**src/rtl/mult32_seq_ctrl_if.sv**
```systemverilog
// Request/response and partial-product array signals of the 32x32
// sequential multiply controller. The controller takes the slave view.
interface mult32_seq_ctrl_if;
  logic        valid_i;
  logic        ready_o;
  logic [31:0] operand_a_i;
  logic [31:0] operand_b_i;
  logic [1:0]  signed_i;
  logic        high_i;
  logic [15:0] pp_a_o;
  logic [15:0] pp_b_o;
  logic [31:0] pp_res_i;
  logic        valid_o;
  logic        ready_i;
  logic [31:0] result_o;

  modport slave (
    input  valid_i, operand_a_i, operand_b_i, signed_i, high_i, pp_res_i, ready_i,
    output ready_o, pp_a_o, pp_b_o, valid_o, result_o
  );

  modport master (
    output valid_i, operand_a_i, operand_b_i, signed_i, high_i, pp_res_i, ready_i,
    input  ready_o, pp_a_o, pp_b_o, valid_o, result_o
  );
endinterface

```
**src/rtl/mult32_seq_ctrl.sv**
```systemverilog
// Sequencing controller for a 32x32 multiply on a shared 16x16 unsigned
// array: four half-word partial products, one signed correction cycle,
// then the selected 32-bit half is held until the consumer takes it.
module mult32_seq_ctrl #(
  parameter int STEPS = 4
) (
  input  logic                  clk,
  input  logic                  rst_n,
  input  logic                  kill_i,
  output logic                  busy_o,
  mult32_seq_ctrl_if.slave      bus
);

  typedef enum logic [1:0] {IDLE, MUL, CORR, DONE} state_t;

  localparam logic [1:0] STEP_LAST = 2'(STEPS - 1);

  state_t      state_q;
  logic [1:0]  step_q;
  logic [63:0] acc_q, acc_d;
  logic [31:0] a_q, b_q;
  logic [1:0]  sgn_q;
  logic        high_q;
  logic        valid_q;
  logic [31:0] result_q;

  logic [63:0] pp_shifted;
  logic [63:0] corr_a, corr_b;

  // Partial-product weight and the next accumulator value for MUL / CORR.
  // Steps 1 and 2 are the cross terms, both weighted by 2^16.
  always_comb begin
    pp_shifted = {32'h0, bus.pp_res_i};
    case (step_q)
      2'd0:    pp_shifted = {32'h0, bus.pp_res_i};
      2'd3:    pp_shifted = {bus.pp_res_i, 32'h0};
      default: pp_shifted = {16'h0, bus.pp_res_i, 16'h0};
    endcase
    // A negative signed operand contributes an extra -2^32 * other operand.
    corr_a = (sgn_q[1] & a_q[31]) ? {b_q, 32'h0} : 64'h0;
    corr_b = (sgn_q[0] & b_q[31]) ? {a_q, 32'h0} : 64'h0;
    acc_d  = acc_q;
    case (state_q)
      MUL:     acc_d = acc_q + pp_shifted;
      CORR:    acc_d = acc_q - corr_a - corr_b;
      default: acc_d = acc_q;
    endcase
  end

  // Half-word selection for the array; step[1] picks A's half, step[0] B's.
  always_comb begin
    bus.pp_a_o = 16'h0;
    bus.pp_b_o = 16'h0;
    if (state_q == MUL) begin
      bus.pp_a_o = step_q[1] ? a_q[31:16] : a_q[15:0];
      bus.pp_b_o = step_q[0] ? b_q[31:16] : b_q[15:0];
    end
  end

  assign bus.ready_o  = (state_q == IDLE);
  assign busy_o       = (state_q != IDLE);
  assign bus.valid_o  = valid_q;
  assign bus.result_o = result_q;

  // Controller FSM; kill wins over every transition including acceptance.
  always_ff @(posedge clk or negedge rst_n) begin
    if (!rst_n) begin
      state_q  <= IDLE;
      step_q   <= 2'd0;
      acc_q    <= 64'h0;
      a_q      <= 32'h0;
      b_q      <= 32'h0;
      sgn_q    <= 2'b00;
      high_q   <= 1'b0;
      valid_q  <= 1'b0;
      result_q <= 32'h0;
    end else if (kill_i) begin
      state_q <= IDLE;
      step_q  <= 2'd0;
      valid_q <= 1'b0;
    end else begin
      case (state_q)
        IDLE: begin
          if (bus.valid_i) begin
            a_q     <= bus.operand_a_i;
            b_q     <= bus.operand_b_i;
            sgn_q   <= bus.signed_i;
            high_q  <= bus.high_i;
            acc_q   <= 64'h0;
            step_q  <= 2'd0;
            state_q <= MUL;
          end
        end
        MUL: begin
          acc_q  <= acc_d;
          step_q <= step_q + 2'd1;
          if (step_q == STEP_LAST) state_q <= CORR;
        end
        CORR: begin
          acc_q    <= acc_d;
          result_q <= high_q ? acc_d[63:32] : acc_d[31:0];
          valid_q  <= 1'b1;
          state_q  <= DONE;
        end
        DONE: begin
          if (bus.ready_i) begin
            valid_q <= 1'b0;
            state_q <= IDLE;
          end
        end
        default: state_q <= IDLE;
      endcase
    end
  end

endmodule

```
**src/flat_wrapper.sv**
```systemverilog
// flat-port wrapper written by rule: the top's interface ports become plain ports
module mult32_seq_ctrl_flat 
#(
  parameter int STEPS = 4
)
  (clk, rst_n, kill_i, busy_o, bus_valid_i, bus_operand_a_i, bus_operand_b_i, bus_signed_i, bus_high_i, bus_pp_res_i, bus_ready_i, bus_ready_o, bus_pp_a_o, bus_pp_b_o, bus_valid_o, bus_result_o);
  mult32_seq_ctrl_if bus_i ();
  input  logic clk;
  input  logic rst_n;
  input  logic kill_i;
  output logic busy_o;
  input wire logic [$bits(bus_i.valid_i)-1:0] bus_valid_i;
  input wire logic [$bits(bus_i.operand_a_i)-1:0] bus_operand_a_i;
  input wire logic [$bits(bus_i.operand_b_i)-1:0] bus_operand_b_i;
  input wire logic [$bits(bus_i.signed_i)-1:0] bus_signed_i;
  input wire logic [$bits(bus_i.high_i)-1:0] bus_high_i;
  input wire logic [$bits(bus_i.pp_res_i)-1:0] bus_pp_res_i;
  input wire logic [$bits(bus_i.ready_i)-1:0] bus_ready_i;
  output wire logic [$bits(bus_i.ready_o)-1:0] bus_ready_o;
  output wire logic [$bits(bus_i.pp_a_o)-1:0] bus_pp_a_o;
  output wire logic [$bits(bus_i.pp_b_o)-1:0] bus_pp_b_o;
  output wire logic [$bits(bus_i.valid_o)-1:0] bus_valid_o;
  output wire logic [$bits(bus_i.result_o)-1:0] bus_result_o;
  assign bus_i.valid_i = bus_valid_i;
  assign bus_i.operand_a_i = bus_operand_a_i;
  assign bus_i.operand_b_i = bus_operand_b_i;
  assign bus_i.signed_i = bus_signed_i;
  assign bus_i.high_i = bus_high_i;
  assign bus_i.pp_res_i = bus_pp_res_i;
  assign bus_i.ready_i = bus_ready_i;
  assign bus_ready_o = bus_i.ready_o;
  assign bus_pp_a_o = bus_i.pp_a_o;
  assign bus_pp_b_o = bus_i.pp_b_o;
  assign bus_valid_o = bus_i.valid_o;
  assign bus_result_o = bus_i.result_o;
  mult32_seq_ctrl #(.STEPS(STEPS)) u_core (.clk(clk), .rst_n(rst_n), .kill_i(kill_i), .busy_o(busy_o), .bus(bus_i));
endmodule
```
**config.mk**
```make
export PLATFORM = asap7
export DESIGN_NAME = mult32_seq_ctrl_flat
export DESIGN_NICKNAME = d
export VERILOG_FILES = /design/src/rtl/mult32_seq_ctrl_if.sv /design/src/rtl/mult32_seq_ctrl.sv /design/src/flat_wrapper.sv
export SDC_FILE = /design/constraint.sdc
export NUM_CORES = 1
export LEC_CHECK = 0
export BUFFER_PORTS_ARGS = -buffer_cell BUFx2_ASAP7_75t_R
export CORE_MARGIN = 2
export CORE_UTILIZATION = 67
export CORNER = BC
export DETAILED_ROUTE_END_ITERATION = 8
export PLACE_DENSITY = 0.95
export SYNTH_ARGS = -nofsm -noshare
export SYNTH_HDL_FRONTEND = slang
export SYNTH_SLANG_ARGS = --single-unit
```
**constraint.sdc**
```tcl
# times in ps, capacitances in fF
create_clock -name clk -period 1140 [get_ports clk]
set_clock_uncertainty 5 [all_clocks]
set_input_delay 171 -clock clk [delete_from_list [all_inputs] [get_ports clk]]
set_output_delay 171 -clock clk [all_outputs]
set_load 10 [all_outputs]
```
# Yosys cells after proc, flatten, opt, wreduce, memory -nomap -nowiden
# Index checks and enable logic that the tools add are counted.
# W data, S select, Z words.
[classes]
add_sub_neg = 4
n_eq_ne = 8
n_mux = 22
bitwise = 3
reduce_logical = 13
[ops]
columns = ["cell", "n"]
rows = [
  ["$pmux W64 S2", 3],
  ["$mux W64", 3],
  ["$sub A64 B64 Y64", 2],
  ["$add A64 B64 Y64", 1],
  ["$mux W16", 4],
  ["$mux W32", 1],
  ["$mux W2", 6],
  ["$ne A3 B3 Y1 const B", 3],
  ["$reduce_and A3 Y1", 3],
  ["$pmux W2 S4", 1],
  ["$eq A2 B2 Y1 const B", 3],
  ["$reduce_and A2 Y1", 3],
  ["$reduce_bool A3 Y1", 2],
  ["$logic_not A2 Y1", 2],
  ["$pmux W2 S2", 1],
  ["$reduce_bool A2 Y1", 2],
  ["$add A2 B1 Y2 const B", 1],
  ["$and A1 B1 Y1", 2],
  ["$eq A2 B1 Y1 const B", 1],
  ["$mux W1", 2],
  ["$ne A2 B2 Y1 const B", 1],
  ["$pmux W1 S2", 1],
  ["$reduce_or A2 Y1", 1],
  ["$not A1 Y1", 1],
]
[word_totals]
ff_bits = 168
in_bits = 104
out_inout_bits = 67
word_cells = 59

# Longest topological paths before layout
# Gate-level depths: netlist of run 1.
[depth]
ltp_word = 6
mapped_depth = 16
mapped_depth_nobuf = 14

# Worst setup path before layout of run 1
# No wires, ideal clock.
[synth_path]
path_kind = "input to register"
startpoint = "input bus_pp_res_i[18]"
endpoint = "register u_core.acc_q[61]"
setup_time_ps = 14.7
arrival_ps = 451.0
required_ps = 1120.3
slack_ps = 669.3
path_stages = 13
n_path_buf = 1
cell_sequence = "BUFx2 > AND2x2 > AO21x1 > AOI21x1 > XNOR2x2 > OR4x1 > OA221x2 > OA211x2 > OA21x2 > OA211x2 > XOR2x2 > OAI21x1 > AO22x2"
[synth_via]
elab_chain_len = 4
[synth_rtl]
columns = ["element", "line_no", "text"]
rows = [
  ["start: declaration", "flat_wrapper.sv:17", "input wire logic [$bits(bus_i.pp_res_i)-1:0] bus_pp_res_i;"],
  ["$pmux W64 S2", "mult32_seq_ctrl.sv:34", "case (step_q)"],
  ["$add A64 B64 Y64", "mult32_seq_ctrl.sv:44", "MUL: acc_d = acc_q + pp_shifted;"],
  ["$pmux W64 S2", "mult32_seq_ctrl.sv:43", "case (state_q)"],
  ["$pmux W64 S2", "mult32_seq_ctrl.sv:82", "case (state_q)"],
  ["end signal: assignment", "mult32_seq_ctrl.sv:89", "acc_q <= 64'h0;"],
  ["end signal: assignment", "mult32_seq_ctrl.sv:95", "acc_q <= acc_d;"],
  ["end signal: assignment", "mult32_seq_ctrl.sv:100", "acc_q <= acc_d;"],
  ["end: declaration", "mult32_seq_ctrl.sv:20", "logic [63:0] acc_q, acc_d;"],
]
# No other way between the ends.
# A chain may end at the register's enable or synchronous reset.

# Final worst setup path of run 1
[layout_path]
startpoint = "register u_core.step_q[1]"
endpoint = "register u_core.acc_q[62]"
[layout_via]
elab_chain_len = 5
elab_cells_between_ends = 6
classes_between = "add/sub: 1; eq/ne: 1; mux: 3; reduce/logical: 1"
[layout_rtl]
columns = ["element", "line_no", "text"]
rows = [
  ["start: declaration", "mult32_seq_ctrl.sv:19", "logic [1:0] step_q;"],
  ["start signal: assignment", "mult32_seq_ctrl.sv:96", "step_q <= step_q + 2'd1;"],
  ["$eq A2 B2 Y1 or $logic_not A2 Y1 (tied branches)", "mult32_seq_ctrl.sv:34", ""],
  ["$pmux W64 S2 *", "mult32_seq_ctrl.sv:34", ""],
  ["$add A64 B64 Y64 *", "mult32_seq_ctrl.sv:44", ""],
  ["$pmux W64 S2 *", "mult32_seq_ctrl.sv:43", ""],
  ["$pmux W64 S2 *", "mult32_seq_ctrl.sv:82", ""],
]
# Every way passes the cells marked *; elsewhere a longest branch is shown, timed or not.

==> results of run 1 <==
==> area by class of cell <==
type | count | area share [%]
Tap cell | 146 | 1.46
Inverter | 202 | 3.03
Timing Repair Buffer | 179 | 4.66
Sequential cell | 168 | 21.8
Clock buffer | 19 | 1.29
Tie cell | 168 | 2.52
Clock inverter | 13 | 1.10
Multi-Input combinational cell | 1684 | 64.1
==> layer usage <==
layer | vias to the layer above | GRT usage (%) | routed length (um)
M3 | 3086 | 31.9 | 3790
M4 | 339 | 8.93 | 1880
M5 | 31 | 4.42 | 354
M1 | 7870 | - | -
M7 | - | 0 | 0
M2 | 12400 | 33.8 | 2020
M6 | 0 | 0 | 31
==> state kept, by name (all words and copies together) (netlist names) <==
name,count
u_core.acc_q,64
u_core.a_q,32
u_core.b_q,32
u_core.bus.result_o,32
u_core.sgn_q,2
u_core.state_q,2
u_core.step_q,2
u_core.bus.valid_o,1
u_core.high_q,1
==> metrics by stage <==
stage	power (mW)	hold WS, ps	util [%]
floorplan	1.17	31.8	-
global placement	1.29	33.0	72.2
detailed placement	1.30	34.8	72.2
CTS	1.51	35.0	74.0
global route	1.56	36.2	74.1
finish	1.54	35.3	74.1
==> worst paths after layout <==
check,startpoint,to,slack [ps],cells past startpoint
max in group asynchronous,rst_n,u_core.acc_q[5],874,3
min in group asynchronous,rst_n,u_core.acc_q[50],100,1
worst min-delay path,u_core.bus.result_o[2],u_core.bus.result_o[2],35,1
worst min register to register,u_core.bus.result_o[2],u_core.bus.result_o[2],35,1
worst max-delay path,u_core.step_q[1],u_core.acc_q[62],583,12
worst max register to register,u_core.step_q[1],u_core.acc_q[62],583,12
==> power by group through the flow <==
stage | registers, mW | logic [mW] | clock network [mW]
2_1_floorplan | 0.286 | 0.887 | 0
3_3_place_gp | 0.323 | 0.967 | 0
3_5_place_dp | 0.324 | 0.980 | 0
4_1_cts | 0.321 | 0.985 | 0.208
5_1_grt | 0.325 | 1.02 | 0.216
6_report | 0.323 | 1.00 | 0.210
==> worst max-delay path: stages, from the launching register on <==
cell,delay [ps]
DFFASRHQNx1,43
BUFx6f,37
NOR2x1,132
AND2x2,47
XNOR2x2,30
AND4x1,33
NAND2x1,13
OR4x1,29
OA22x2,20
OA21x2,15
AND4x1,15
OR3x1,26
OAI22x1,14
==> kinds of logic after synthesis <==
family                   after synthesis  synth area share, %
AND/OR/NAND/NOR                      723                 24.1
AO/OA/AOI/OAI                        672                 28.2
flip-flops                           168                 23.6
other                                  1               0.0162
adder cells (fa/ha/maj)              100                 5.73
XOR/XNOR                             189                 11.3
buffers and inverters                338                 7.07
==> cells in the final DEF (no fill, tap or decap), types with 6 or more instances in the layout <==
cell            n
AOI22x1        11
NAND2x1       127
OR2x2          79
OA31x2         13
AO22x1         27
BUFx3           6
AO31x2          6
OAI22x1        22
BUFx10         16
OA211x2        84
OR3x1         118
XOR2x2         62
AO32x1         43
MAJx2          68
BUFx2         169
DFFASRHQNx1   168
OAI21x1        47
AND2x2        127
AO221x1        19
AOI21x1        42
XNOR2x2       121
OA21x2        111
NOR2x1        120
AO21x1        219
XNOR2x1         6
FAx1           32
AND3x1         75
AND4x1         29
INVx1         201
TIEHIx1       168
AOI211x1       11
OR4x1          34
CKINVDCx6p67    6
==> flow_summary.yaml, run 1 <==
final_layout:
  area_delta_synth_final_pct: 8.18
  stdcell_count: 2579
  layout-drive-gt1-share_pct: 37.0
  regArea_um2: 63.7
  multi_input_area_um2: 187
  final_nets: 2556
  diodes: 0
  stdcell_area_um2: 292
  num-fill-cells: 1652
logic_synthesis:
  synth_top_area_cell: "DFFASRHQNx1"
  yosys-top-cells-area: "DFFASRHQNx1 24%, XNOR2x2 7.2%, AO21x1 7.1%, OA21x2 4.2%, AND2x2 4.1%"
  synthTopCellsByCount: "219 x AO21x1, 201 x INVx1, 168 x DFFASRHQNx1"
  syn_area_um2: 270
  synth_flop_cell: "DFFASRHQNx1"
  ys_seq_area_share_pct: 23.6
  syn_inst: 2191
  synth.most_common_cell: "AO21x1"
  async_flop_share_pct: 100
  avgSynthCellArea_um2: 0.123
  ys_ff_latch: 168
  yosysWarnings: 1
  synth_top_area_share_pct: 23.6
  synth.distinct_cells: 48
timing:
  finalSetupViolCount: 0
  hold_viol: 0
  post-route-min-period_ps: 557
  timing.final.crit_share_pct: 48.8
  final.setup.tns_ps: 0
  max_slew_margin_pct: 17.0
  worst_pin_slew_ps: 266
  rsz0062_at_grt: "no"
  finalWorstSetupSlack_ps: 583
  clock.fmax_mhz: 1800
  slew_viol_final: 0
floorplanning:
  io_pins: 171
  design.core.area_um2: 394
  die_area_um2: 579
  die_w_um: 24.1
  die_h_um: 24.1
  initial_core_util_pct: 68.5
  fp-row-count: 73
critical_path:
  crit_arrival_ps: 602
  cp-end-kind: "flip-flop"
  critPathLaunchType: "flip-flop"
  critPathRequiredTime_ps: 1185
  path_max_fanout: 93
  critPathKind: "flip-flop to flip-flop"
pwr:
  intPower_uw: 832
  clkPwrFrac_pct: 13.7
  p_leak_nw: 183
  netSwitchingFraction_pct: 45.8
  vdd.ir_drop.worst_mv: 1.75
  p_switching_uw: 704
  pwr-share-seq_pct: 21.0
  power_density_mw_per_mm2: 5270
  combPwrFrac_pct: 65.3
grt:
  grt_max_degree: 130
  grt_pass1_vias: 20300
  grt_pass1_wl_mm: 11.8
  gr-total-overflow: 0
  grt_use_total_pct: 16.1
place:
  dpl.hpwl_mm: 6.22
  gp_congestion: 0.666
  dpl-instance-area_um2: 284
  port_buffers: 170
  dp_slack_ps: 640
  dpl.cell_count: 2546
routing:
  vias: 23700
  ant_nets: 0
  via_per_inst: 9.19
  first_pass_iters: 5
  drt_iter0_drc: 811
  route.detailed.drc: 0
  wl_mm: 8.08
  wl_per_cell_um: 3.13
hold_path:
  hold_class: "flip-flop to flip-flop"
cts:
  post-cts-setup-buffer-count: 0
  cts_root_buf: "BUFx4"
  h-tree-depth: 4
  clk_latency_ps: 73
  cts.clk_slew.worst_paths_ps: 15
  cts_buffer_depth: 2
  ctsHoldBuffers: 0
  tritoncts: "built"
  cts_resized: 0
  cts.sinks: 168
  numCtsBuffers: 17
run:
  drv_cap: 0
run_status:
  outcome: "finished, final reports clean"
(Power assumes the default switching activity.)
==> run 2, diff against run 1 <==
Settings changed: CORE_UTILIZATION 67 to 62, PLACE_DENSITY 0.95 to 0.89.
Clock period 1140 ps to 520 ps, I/O delays scaled along.
==> flow_summary.yaml, run 2 (synthesis gave the netlist of run 1 again) <==
hold_path:
  hold_class: "primary input to flip-flop"
routing:
  wl_m4_mm: 1.72
  first_pass_iters: 4
  ant_nets: 0
  wl_m3_mm: 3.76
  drt_iter0_drc: 727
  highest_layer: "M6"
  wl_mm: 7.93
  vias: 23200
  via_per_inst: 8.92
  route.detailed.drc: 0
  wirelength_m2_mm: 2.17
  wl_per_cell_um: 3.05
critical_path:
  critPathRequiredTime_ps: 563
  critPathKind: "flip-flop to flip-flop"
  critPathLaunchType: "flip-flop"
  cp-end-kind: "flip-flop"
  crit_arrival_ps: 527
  crit_path_top_delay_cell: "DFFASRHQNx1"
  path_cells: "BUFx3, OR3x1, FAx1, XOR2x2, AND2x2, AND2x2, AND5x1, AOI211x1, OAI21x1, AO21x1, INVx1, AO221x1, OR3x1, OAI22x1"
  path_max_fanout: 21
  crit_path_max_incr_delay_ps: 87
timing:
  max_slew_margin_pct: 15.2
  final.setup.tns_ps: 0
  slew_viol_final: 0
  clock.fmax_mhz: 2070
  finalWorstSetupSlack_ps: 35.9
  timing.final.crit_share_pct: 93.1
  rsz0062_at_grt: "no"
  worst_pin_slew_ps: 271
  hold_viol: 0
  finalSetupViolCount: 0
  post-route-min-period_ps: 484
floorplanning:
  io_pins: 171
  die_w_um: 24.9
  die_h_um: 24.9
  die_area_um2: 618
  fp-row-count: 76
  design.core.area_um2: 427
  initial_core_util_pct: 63.2
pwr:
  p_leak_nw: 185
  power_density_mw_per_mm2: 11600
  vdd.ir_drop.worst_mv: 4.04
  p_total_mw: 3.38
final_layout:
  layout_commonest_cell: "AO21x1"
  largest_reg_flops: 64
  area_delta_synth_final_pct: 8.70
  diodes: 0
  layout_common_cells: "219 x AO21x1, 201 x INVx1, 169 x BUFx2, 168 x DFFASRHQNx1, 168 x TIEHIx1"
  layout-drive-gt1-share_pct: 37.4
  final_nets: 2570
  top_register: "u_core.acc_q"
grt:
  grt_pass1_wl_mm: 11.6
  grt_use_total_pct: 15.0
  grt_pass1_vias: 19800
  grt_max_degree: 100
  gr-total-overflow: 0
cts:
  cts.clk_slew.worst_paths_ps: 17
  numCtsBuffers: 17
  cts.sinks: 168
  h-tree-depth: 4
  ctsHoldBuffers: 0
  clk_latency_ps: 72
  post-cts-setup-buffer-count: 0
  tritoncts: "built"
  cts_buffer_depth: 2
  cts_resized: 0
  cts_root_buf: "BUFx4"
place:
  dpl.hpwl_mm: 6.26
  gp_congestion: 0.669
  port_buffers: 170
  dp_slack_ps: 47.0
run:
  drv_cap: 0
run_status:
  outcome: "finished, final reports clean"
[run 2: cell count changes in the layout (fill, tap and decap cells not counted), sizes merged]
| cell | before | now |
|---|---|---|
| BUF | 198 | 212 |
| CKINVDC | 8 | 9 |
| INV | 207 | 206 |
[run 2: power breakdown]
| part | total [mW] | switching, mW | leakage, nW | internal, mW |
|---|---|---|---|---|
| clock network | 0.473 | 0.243 | 4.97 | 0.230 |
| registers | 0.699 | 0.176 | 18.7 | 0.523 |
| logic | 2.21 | 1.14 | 161 | 1.07 |
| total | 3.38 | 1.56 | 185 | 1.83 |
[run 2: worst paths after layout]
path                                              from                      to  slack [ps]  cells past startpoint
worst max-delay path                   u_core.sgn_q[1]        u_core.acc_q[62]          36                     14
worst min-delay path                bus_operand_a_i[6]           u_core.a_q[6]          12                      2
worst max register to register         u_core.sgn_q[1]        u_core.acc_q[62]          36                     14
worst min register to register  u_core.bus.result_o[2]  u_core.bus.result_o[2]          34                      1
max in group asynchronous                        rst_n          u_core.a_q[11]         353                      2
min in group asynchronous                        rst_n        u_core.acc_q[50]          22                      1
[run 2: critical path: cells and delay by family (launching register included)]
kind / cells / cell delay [ps]
AO/OA/AOI/OAI: 5 / 89
XOR/XNOR: 1 / 43
flip-flops: 1 / 87
adder cells (fa/ha/maj): 1 / 77
AND/OR/NAND/NOR: 5 / 115
buffers and inverters: 2 / 44
[run 2: routing by layer]
layer | track usage, % | vias to the layer above
M6 | 0 | 0
M2 | 33.0 | 12300
M5 | 3.37 | 4
M4 | 7.00 | 250
M1 | - | 7893
M7 | 0 | -
M3 | 29.8 | 2761
[run 2: cell type report]
| cell class | count | area, um^2 |
|---|---|---|
| Multi-Input combinational cell | 1684 | 187 |
| Fill cell | 1999 | 134 |
| Sequential cell | 168 | 63.7 |
| Timing Repair Buffer | 193 | 14.6 |
| Inverter | 202 | 8.85 |
| Tie cell | 168 | 7.35 |
| Tap cell | 152 | 4.43 |
| Clock buffer | 19 | 3.78 |
| Clock inverter | 13 | 3.44 |
[run 2: stage by stage]
stage	cell area (um^2)	instances	util [%]	hold slack, ps
finish	293	2599	68.7	11.8
global route	293	2599	68.7	10.4
CTS	293	2599	68.7	8.71
detailed placement	286	2567	67.0	34.0
global placement	286	2567	67.0	33.2
floorplan	277	2358	-	31.8
==> run 3, diff against run 2 <==
Settings changed: CORE_UTILIZATION 62 to 55, PLACE_DENSITY 0.89 to 0.81, REMOVE_ABC_BUFFERS set to 1.
==> flow_summary.yaml, run 3 (synthesis gave the netlist of run 1 again) <==
critical_path:
  r2r_cells: 14
  crit_path_top_delay_cell: "NOR2x1"
  path_cells: "BUFx6f, NOR2x1, BUFx6f, AO21x1, INVx1, AOI21x1, AO31x2, AO32x1, AO32x1, AOI22x1, OA211x2, XOR2x2, OAI21x1, AO22x2"
  path_max_fanout: 101
  crit_arrival_ps: 525
  crit_path_max_incr_delay_ps: 94
  critPathLaunchType: "flip-flop"
  critPathRequiredTime_ps: 563
  r2r_setup_slack_ps: 37
  path_delay_family: "compound AO/OA/AOI/OAI gates"
  cp-end-kind: "flip-flop"
  r2r-end: "u_core.acc_q[61]"
  r2r-start: "u_core.step_q[0]"
  critPathKind: "flip-flop to flip-flop"
  critPathBufInv: 3
cts:
  post-cts-setup-buffer-count: 0
  h-tree-depth: 4
  cts_resized: 0
  clk_latency_ps: 68
  cts.clk_slew.worst_paths_ps: 13
  tritoncts: "built"
  cts.sinks: 168
  numCtsBuffers: 17
  ctsHoldBuffers: 0
  cts_buffer_depth: 2
  cts_root_buf: "BUFx8"
routing:
  wl_mm: 7.73
  wl_per_cell_um: 2.96
  via_per_inst: 8.61
  drt_iter0_drc: 655
  route.detailed.drc: 0
  vias: 22500
  first_pass_iters: 7
  ant_nets: 0
floorplanning:
  initial_core_util_pct: 55.8
  design.core.area_um2: 483
  die_area_um2: 683
  io_pins: 171
  die_h_um: 26.1
  die_w_um: 26.1
  fp-row-count: 81
timing:
  max_slew_margin_pct: 41.1
  final.setup.tns_ps: 0
  finalWorstSetupSlack_ps: 37.4
  slew_viol_final: 0
  clock.fmax_mhz: 2070
  hold_viol: 0
  finalSetupViolCount: 0
  fin_hold_ws_ps: 17.2
  post-route-min-period_ps: 483
  timing.final.crit_share_pct: 92.8
  worst_pin_slew_ps: 188
  rsz0062_at_grt: "no"
hold_path:
  whs_endpoint: "u_core.b_q[24]"
  hold_start: "bus_operand_b_i[24]"
  hold_class: "primary input to flip-flop"
  min_path_cells: 2
grt:
  gr-total-overflow: 0
  grt_max_degree: 102
  grt_use_total_pct: 13.4
  grt_pass1_vias: 19600
  grt_pass1_wl_mm: 11.4
final_layout:
  final_nets: 2572
  layout_common_cells: "219 x AO21x1, 201 x INVx1, 170 x BUFx2, 168 x DFFASRHQNx1, 168 x TIEHIx1"
  layout-drive-gt1-share_pct: 37.4
  top_register: "u_core.acc_q"
  diodes: 0
  fin_util_pct: 61.1
  area_delta_synth_final_pct: 9.42
  largest_reg_flops: 64
  layout_commonest_cell: "AO21x1"
place:
  dpl.hpwl_mm: 6.10
  gp_congestion: 0.677
  dp_slack_ps: 52.8
  port_buffers: 170
pwr:
  vdd.ir_drop.worst_mv: 5.48
  p_total_mw: 3.48
  p_leak_nw: 187
  power_density_mw_per_mm2: 11800
run:
  drv_cap: 0
run_status:
  outcome: "finished, final reports clean"
[run 3: report_power, final]
part           internal (mW)  total (mW)  switching, mW
Clock                  0.334       0.591          0.257
Sequential             0.525       0.688          0.163
Combinational           1.07        2.20           1.13
[run 3: final cells by class]
cell class	instances	area, um^2
Clock buffer	19	5.61
Clock inverter	13	2.96
Fill cell	2510	188
Inverter	202	8.85
Multi-Input combinational cell	1684	187
Sequential cell	168	63.7
Tap cell	162	4.72
Tie cell	168	7.35
Timing Repair Buffer	195	14.9
[run 3: metrics by stage]
stage | area [um^2] | cells
6_report | 295 | 2611
5_1_grt | 295 | 2611
4_1_cts | 295 | 2611
3_5_place_dp | 286 | 2579
3_3_place_gp | 286 | 2579
2_1_floorplan | 267 | 2222
[run 3: worst max path at each step]
| stage | from | end | slack, ps | depth (start not counted) |
|---|---|---|---|---|
| 2_1_floorplan | u_core.step_q[1] | u_core.acc_q[47] | -231 | 12 |
| 3_3_place_gp | u_core.b_q[31] | u_core.bus.result_o[31] | 62 | 14 |
| 3_5_place_dp | u_core.b_q[31] | u_core.bus.result_o[31] | 53 | 14 |
| 4_1_cts | u_core.b_q[31] | u_core.bus.result_o[31] | 45 | 14 |
| 5_1_grt | u_core.b_q[31] | u_core.bus.result_o[31] | 28 | 14 |
| 6_report | u_core.step_q[0] | u_core.acc_q[61] | 37 | 14 |
[run 3: metal layers]
layer,global-route usage (%),wire (um),vias up
M3,26.1,3600,2251
M6,0,4,4
M2,30.1,2420,12100
M7,0.0329,2,-
M5,2.84,253,8
M4,6.41,1450,207
M1,-,-,7898
